==> src/rtl/alu_pkg.sv <==
// rtl/alu_pkg.sv - shared ALU opcodes, stage state encoding and opcode legality helper
package alu_pkg;

    localparam int REG_IDX_W = 5;
    localparam int DATA_W    = 32;
    localparam int OP_W      = 3;

    localparam logic [OP_W-1:0] ALU_ADD = 3'b000;
    localparam logic [OP_W-1:0] ALU_SUB = 3'b001;
    localparam logic [OP_W-1:0] ALU_AND = 3'b010;
    localparam logic [OP_W-1:0] ALU_OR  = 3'b011;
    localparam logic [OP_W-1:0] ALU_SRL = 3'b100;
    localparam logic [OP_W-1:0] ALU_SRA = 3'b101;

    typedef enum logic [1:0] {
        S_IDLE = 2'b00,
        S_EXEC = 2'b01,
        S_WB   = 2'b10
    } state_e;

    // Ops 110 and 111 are unassigned and must never reach the register file
    function automatic logic OP_LEGAL(input logic [OP_W-1:0] op);
        return op <= ALU_SRA;
    endfunction

endpackage

==> src/rtl/grf.sv <==
// rtl/grf.sv - general register file: two async read ports, debug read port, one sync write port, r0 reads zero
module grf
    import alu_pkg::*;
#(
    parameter int RF_DEPTH = 32
) (
    input  logic                 clk,
    input  logic                 reset,
    input  logic [REG_IDX_W-1:0] raddr_a,
    input  logic [REG_IDX_W-1:0] raddr_b,
    input  logic [REG_IDX_W-1:0] dbg_addr,
    output logic [DATA_W-1:0]    rdata_a,
    output logic [DATA_W-1:0]    rdata_b,
    output logic [DATA_W-1:0]    dbg_data,
    input  logic                 we,
    input  logic [REG_IDX_W-1:0] waddr,
    input  logic [DATA_W-1:0]    wdata
);

    logic [DATA_W-1:0] mem_q [RF_DEPTH];
    logic [DATA_W-1:0] mem_d [RF_DEPTH];

    // Next-state of the array: a single write per cycle, r0 and out-of-range indices never stored
    always_comb begin
        mem_d = mem_q;
        if (we && (waddr != '0) && (int'(waddr) < RF_DEPTH)) begin
            mem_d[waddr] = wdata;
        end
    end

    // Array storage; asynchronous reset clears every entry
    always_ff @(posedge clk or posedge reset) begin
        if (reset) begin
            for (int i = 0; i < RF_DEPTH; i++) begin
                mem_q[i] <= '0;
            end
        end else begin
            mem_q <= mem_d;
        end
    end

    // Read ports: index 0 and unimplemented indices return zero
    always_comb begin
        rdata_a  = '0;
        rdata_b  = '0;
        dbg_data = '0;
        if ((raddr_a != '0) && (int'(raddr_a) < RF_DEPTH)) begin
            rdata_a = mem_q[raddr_a];
        end
        if ((raddr_b != '0) && (int'(raddr_b) < RF_DEPTH)) begin
            rdata_b = mem_q[raddr_b];
        end
        if ((dbg_addr != '0) && (int'(dbg_addr) < RF_DEPTH)) begin
            dbg_data = mem_q[dbg_addr];
        end
    end

endmodule

==> src/rtl/alu_operand_stage.sv <==
// rtl/alu_operand_stage.sv - operand fetch / ALU sequencing / write-back stage; OPSTAGE_IMM_EN adds the immediate B source
module alu_operand_stage
    import alu_pkg::*;
#(
    parameter int RF_DEPTH = 32
) (
    input  logic                 clk,
    input  logic                 reset,
    input  logic                 in_valid,
    output logic                 in_ready,
    input  logic [OP_W-1:0]      in_op,
    input  logic [REG_IDX_W-1:0] in_rs,
    input  logic [REG_IDX_W-1:0] in_rt,
    input  logic [REG_IDX_W-1:0] in_rd,
`ifdef OPSTAGE_IMM_EN
    input  logic                 in_imm_sel,
    input  logic [15:0]          in_imm,
`endif
    output logic [DATA_W-1:0]    alu_a,
    output logic [DATA_W-1:0]    alu_b,
    output logic [OP_W-1:0]      alu_op,
    input  logic [DATA_W-1:0]    alu_c,
    output logic                 wb_valid,
    output logic [REG_IDX_W-1:0] wb_addr,
    output logic [DATA_W-1:0]    wb_data,
    output logic                 illegal,
    input  logic [REG_IDX_W-1:0] dbg_addr,
    output logic [DATA_W-1:0]    dbg_data
);

    state_e                 state_q, state_d;
    logic [DATA_W-1:0]      a_q, a_d;
    logic [DATA_W-1:0]      b_q, b_d;
    logic [OP_W-1:0]        op_q, op_d;
    logic [REG_IDX_W-1:0]   rd_q, rd_d;
    logic [DATA_W-1:0]      res_q, res_d;
    logic                   wb_valid_q, wb_valid_d;
    logic [REG_IDX_W-1:0]   wb_addr_q, wb_addr_d;
    logic [DATA_W-1:0]      wb_data_q, wb_data_d;
    logic                   illegal_q, illegal_d;

    logic [DATA_W-1:0]      rf_rs;
    logic [DATA_W-1:0]      rf_rt;
    logic [DATA_W-1:0]      b_src;
    logic                   rf_we;

    grf #(
        .RF_DEPTH (RF_DEPTH)
    ) u_grf (
        .clk      (clk),
        .reset    (reset),
        .raddr_a  (in_rs),
        .raddr_b  (in_rt),
        .dbg_addr (dbg_addr),
        .rdata_a  (rf_rs),
        .rdata_b  (rf_rt),
        .dbg_data (dbg_data),
        .we       (rf_we),
        .waddr    (rd_q),
        .wdata    (res_q)
    );

`ifdef OPSTAGE_IMM_EN
    // B source: add/sub sign-extend the immediate, logic ops and shifts zero-extend it
    always_comb begin
        b_src = rf_rt;
        if (in_imm_sel) begin
            if ((in_op == ALU_ADD) || (in_op == ALU_SUB)) begin
                b_src = {{16{in_imm[15]}}, in_imm};
            end else begin
                b_src = {16'h0000, in_imm};
            end
        end
    end
`else
    // B source: always the rt register
    always_comb begin
        b_src = rf_rt;
    end
`endif

    // Next-state and registered-output logic for the IDLE -> EXEC -> WB sequence
    always_comb begin
        state_d    = state_q;
        a_d        = a_q;
        b_d        = b_q;
        op_d       = op_q;
        rd_d       = rd_q;
        res_d      = res_q;
        wb_valid_d = 1'b0;
        wb_addr_d  = wb_addr_q;
        wb_data_d  = wb_data_q;
        illegal_d  = 1'b0;
        case (state_q)
            S_IDLE: begin
                if (in_valid) begin
                    a_d     = rf_rs;
                    b_d     = b_src;
                    op_d    = in_op;
                    rd_d    = in_rd;
                    state_d = S_EXEC;
                end
            end
            S_EXEC: begin
                // Pulses are set here so they are registered and visible exactly during S_WB
                res_d      = alu_c;
                wb_valid_d = OP_LEGAL(op_q);
                illegal_d  = !OP_LEGAL(op_q);
                if (OP_LEGAL(op_q)) begin
                    wb_addr_d = rd_q;
                    wb_data_d = (rd_q == '0) ? '0 : alu_c;
                end
                state_d = S_WB;
            end
            S_WB: begin
                state_d = S_IDLE;
            end
            default: begin
                state_d = S_IDLE;
            end
        endcase
    end

    // Stage state; asynchronous reset aborts any in-flight write-back
    always_ff @(posedge clk or posedge reset) begin
        if (reset) begin
            state_q    <= S_IDLE;
            a_q        <= '0;
            b_q        <= '0;
            op_q       <= '0;
            rd_q       <= '0;
            res_q      <= '0;
            wb_valid_q <= 1'b0;
            wb_addr_q  <= '0;
            wb_data_q  <= '0;
            illegal_q  <= 1'b0;
        end else begin
            state_q    <= state_d;
            a_q        <= a_d;
            b_q        <= b_d;
            op_q       <= op_d;
            rd_q       <= rd_d;
            res_q      <= res_d;
            wb_valid_q <= wb_valid_d;
            wb_addr_q  <= wb_addr_d;
            wb_data_q  <= wb_data_d;
            illegal_q  <= illegal_d;
        end
    end

    // Register-file write happens on the edge that leaves S_WB
    always_comb begin
        rf_we = (state_q == S_WB) && OP_LEGAL(op_q) && (rd_q != '0);
    end

    assign in_ready = (state_q == S_IDLE);
    assign alu_a    = a_q;
    assign alu_b    = b_q;
    assign alu_op   = op_q;
    assign wb_valid = wb_valid_q;
    assign wb_addr  = wb_addr_q;
    assign wb_data  = wb_data_q;
    assign illegal  = illegal_q;

endmodule

==> config.mk <==
export PLATFORM = asap7
export DESIGN_NAME = alu_operand_stage
export DESIGN_NICKNAME = d
export VERILOG_FILES = /design/src/rtl/alu_pkg.sv /design/src/rtl/grf.sv /design/src/rtl/alu_operand_stage.sv
export SDC_FILE = /design/constraint.sdc
export NUM_CORES = 2
export LEC_CHECK = 0
export BUFFER_PORTS_ARGS = -buffer_cell BUFx2_ASAP7_75t_R
export CORE_ASPECT_RATIO = 1.2
export CORE_MARGIN = 2
export CORE_UTILIZATION = 50
export CORNER = BC
export CTS_CLUSTER_DIAMETER = 10
export DETAILED_ROUTE_END_ITERATION = 16
export PLACE_DENSITY = 0.68
export SETUP_SLACK_MARGIN = 40.0
export SYNTH_ARGS = -nofsm -noshare
export SYNTH_HDL_FRONTEND = slang
export SYNTH_SLANG_ARGS = --single-unit
==> constraint.sdc <==
# times in ps, capacitances in fF
create_clock -name clk -period 2630 [get_ports clk]
set_input_delay 131.5 -clock clk [delete_from_list [all_inputs] [get_ports clk]]
set_output_delay 131.5 -clock clk [all_outputs]
set_load 1 [all_outputs]
# Word level (Yosys, flattened, before mapping)
# Index checks and enable logic that the tools add are counted.
[word_totals]
ff_bits = 1169
in_bits = 58
output_inout_bits = 139
wordCells = 88
[op_classes]
n_lt_le_gt_ge = 6
eq_ne = 3
mux = 20
n_bitwise = 4
n_reduce_logical = 13
[ops]
columns = ["operator", "n"]
rows = [
  ["1024-bit bitwise mux", 1],
  ["32-bit binary-select mux with 5-bit select", 3],
  ["32-bit 2-to-1 mux", 11],
  ["32-bit demux with 5-bit select", 1],
  ["6-bit >= comparator (second input constant)", 4],
  ["5-bit inverter with 6-bit output", 4],
  ["5-bit nonzero test", 4],
  ["6-bit by 1-bit less-than comparator with 1-bit output (second input constant)", 1],
  ["5-bit zero test", 1],
  ["1-bit logical AND", 4],
  ["2-bit case mux with 2 select lines", 1],
  ["2-bit AND reduction", 2],
  ["3-bit less-or-equal comparator (second input constant)", 1],
  ["2-bit by 1-bit equality test with 1-bit output (second input constant)", 1],
  ["2-bit equality test (second input constant)", 1],
  ["2-bit zero test", 1],
  ["1-bit 2-to-1 mux", 2],
  ["2-bit 2-to-1 mux", 1],
  ["2-bit inequality test (second input constant)", 1],
  ["1-bit zero test", 1],
]

# Depth between registers and ports, before layout
[logic_depth]
ltp_word = 6
depth_mapped = 10
ltp_nobuf = 6

# Modules after synthesis
# From an unflattened synthesis, not the netlist that was laid out.
[hier_totals]
hier_cells = 9315
hier_area_um2 = 1181.403
[by_module_without_submodules]
columns = ["mod", "instances", "cells_per_inst", "area_each_um2"]
rows = [
  ["grf", 1, 8686, 1084.854],
  ["alu_operand_stage", 1, 629, 96.549],
]

# Least setup slack after synthesis
# OpenSTA, ideal clock, no wires.
[synth_path]
path_kind = "input-to-output"
startpoint = "input port dbg_addr[0]"
endpoint = "output port dbg_data[11]"
arrival_time_ps = 297.1
t_required_ps = 2498.5
slack_ps = 2201.4
cell_stages = 9
n_path_buf = 4
cell_sequence = "BUFx3 > BUFx3 > BUFx4f > BUFx3 > NAND2x1 > OA211x2 > OR3x1 > AO32x1 > OA21x2"
[synth_via]
elab_chain_cells = 5
[synth_rtl]
columns = ["item", "line_no", "source"]
rows = [
  ["start: declaration", "alu_operand_stage.sv:27", "input logic [REG_IDX_W-1:0] dbg_addr,"],
  ["5-bit inverter with 6-bit output (implied by the code)", "grf.sv:54", "dbg_data = mem_q[dbg_addr];"],
  ["32-bit binary-select mux with 5-bit select", "grf.sv:54", ""],
  ["32-bit 2-to-1 mux (implied by the code) (2 in series)", "grf.sv:54", ""],
  ["32-bit 2-to-1 mux *", "grf.sv:53", "if ((dbg_addr != '0) && (int'(dbg_addr) < RF_DEPTH)) begin"],
  ["end: declaration", "alu_operand_stage.sv:28", "output logic [DATA_W-1:0] dbg_data"],
]
# Every way passes the cells marked *; elsewhere a longest branch is shown, timed or not. The select of a mux whose other input is x is not followed.

# Worst setup path after layout
[layout_path]
startpoint = "input port dbg_addr[0]"
endpoint = "output port dbg_data[0]"
# The elaborated chain is that of the path after synthesis.

==> results.cfg <==
[status]
outcome = complete, but fails checks
violations = slew limit

[detailed_routing]
dr_total_vias = 102000
ant_nets = 0
drc_errors = 0
wirelength_m2_mm = 11.6
first_pass_iters = 5
viasPerCell = 9.95
wl_m4_mm = 8.48
wl_m3_mm = 21.7
drt_iter0_drc = 3466
avgRoutedWirePerCell_um = 4.32
routed_wl_mm = 44.5

[clock_tree]
clkLatencyLatePin_ps = 89
cts_tree = built
clock_sinks = 1137
ctsRootBufferMaster = BUFx16f
cts-resized-gates = 0
tritoncts.num_buffers = 66
htree_num_levels = 3
cts_max_path_buffers = 3
post_cts.repair.setup_buffers = 0
ctsHoldBuffers = 0
path_clk_slew_ps = 12

[worst_setup_path]
worstSetupEndpoint = dbg_data[0]
critPathArrivalTime_ps = 597
r2r-start = state_q[1]
crit_required_ps = 2499
rrSetupSlack_ps = 2107
r2r_cells = 7
setup.worst_path.start = dbg_addr[0]
end_kind = output pin
cp_max_fo = 77
crit_type = input port to output pin
reg2reg_to = u_grf.mem_q[735]
critPathLaunchType = input port

[die]
dieHeight_um = 57.2
rows = 196
ios = 197
die-area_sq_um = 2760
start_util_pct = 50.4
coreArea_sq_um = 2340
chipWidth_um = 48.3

[sta]
fin_ws_ps = 1901
period_needed_ps = 729
finalSetupViolations = 0
clock.fmax_mhz = 1370
whs_ps = 39.4
tightest_slew_ps = 418
drv_slew = 151
relSlewSlack_pct = -30.7
post-route-period-util_pct = 27.7
rsz0062_at_grt = no
hold_violations = 0
fin_setup_tns_ps = 0
fin_worst_skew_ps = 14.1

[place]
place_ws_ps = 1966
dp.final_hpwl_mm = 25.5
placed_cells = 10200
io_buffer_count = 196
place_congestion = 0.621

[hold_path]
worstHoldPathType = register to register
min-delay-start = u_grf.mem_q[315]

[finish]
layout_common_cells = NAND2x1, DFFASRHQNx1, TIEHIx1, OA211x2, AOI21x1
antenna_cells = 0
area_growth_syn_to_layout_pct = 5.25
instances_no_fill = 10300
fin_util_pct = 53.0
layout.nets = 9816
final_common_cell = NAND2x1
drive_above_1_share_pct = 26.9

[global_routing]
grt_pass1_vias = 83700
overflow = 0
grtUsageTotal_pct = 18.5
grt_max_degree = 122
grt_pass1_wl_mm = 60.2

[run]
drv_cap = 0

[synth]
ys_types = 30
ys_seq_elements = 1137
synth_seq_area_share_pct = 36.6
synth_cells = 9172
ys_top_cells_by_area = DFFASRHQNx1, OA211x2, NAND2x1
syn-cell-area_sq_um = 1180
yosysWarnings = 1
synth_top_area_share_pct = 36.6
syn_area_per_cell_sq_um = 0.129
yosysTopAreaCell = DFFASRHQNx1

[power]
power.density_nw_per_um2 = 2400
ir_drop_mv = 0.907
p_leak_nw = 659
-- cell type report --
| type | count | area [sq um] |
|---|---|---|
| fillers | 12300 | 1100 |
| multi-input cells | 6371 | 644 |
| clock buffers | 96 | 35.2 |
| tie cells | 1137 | 49.7 |
| clock inverters | 23 | 3.27 |
| repair buffers | 376 | 33.0 |
| inverters | 669 | 29.6 |
| flip-flops and latches | 1137 | 431 |
| well taps | 491 | 14.3 |
-- synthesized netlist by cell type --
library cell  instances
AOI22x1             109
NAND2x1            1279
OAI21x1              62
INVx4                 1
INVx2                 4
AND3x1              746
AOI221x1             81
BUFx2               844
AO21x1              506
AO32x1               91
BUFx5                 1
OA21x2              422
NOR2x1               43
NOR2x2                2
DFFASRHQNx1        1137
BUFx4f               21
AO22x1               32
TIEHIx1               1
OA211x2            1010
OR2x2                26
AOI21x1             745
OR4x1                12
INVx3                 2
INVx1               662
OR3x1               509
OA33x2               28
AO221x1              60
BUFx3               109
BUFx6f               19
AND2x2              608
-- sequential cells by signal, summed over array words and instances, names as in the netlist, 3 cells and up --
register,flops
wb_data,32
wb_addr,5
alu_b,32
res_q,32
alu_op,3
u_grf.mem_q,992
alu_a,32
rd_q,5
-- worst min path at each step --
stage                       end  slack [ps]  cells after the start
5_1_grt        u_grf.mem_q[974]          40                      1
3_5_place_dp   u_grf.mem_q[811]          39                      1
4_1_cts             wb_data[31]          38                      2
2_1_floorplan  u_grf.mem_q[310]          38                      1
3_3_place_gp   u_grf.mem_q[680]          39                      1
6_report       u_grf.mem_q[315]          39                      1
-- through the flow --
stage	instance area, sq um	power [mW]
floorplan	1230	2.15
global placement	1200	2.28
detailed placement	1200	2.29
CTS	1240	2.95
global route	1240	3.04
finish	1240	2.98
-- cells by family after synthesis --
| logic type | after synthesis | share of synthesized area [%] |
|---|---|---|
| buffers and inverters | 1663 | 8.98 |
| AOI/OAI and AO/OA | 3146 | 30.5 |
| and+or+nand+nor | 3225 | 24.0 |
| DFF | 1137 | 36.6 |
| other | 1 | 0.00371 |
-- routing by layer --
metal	part of all wire (%)	global-route usage (%)	vias to the layer above
M2	26	37.6	56800
M4	19	8.05	1567
M5	6.0	6.61	56
M7	0.049	0.0614	-
M6	0.10	0.0133	6
M1	-	-	32100
M3	49	38.2	12000
-- report_power, final --
part	switching (mW)	internal [mW]
sequential	0.327	0.898
clock	0.263	0.406
combinational	0.535	0.553
total	1.12	1.86
-- critical path, cell delays in order --
cell and delay, ps:
BUFx8 27, BUFx3 48, BUFx3 85, OA211x2 68, OR3x1 21, AND3x1 13
OR3x1 22, AND2x2 17, BUFx2 17
Power figures use the tool's default switching activity.
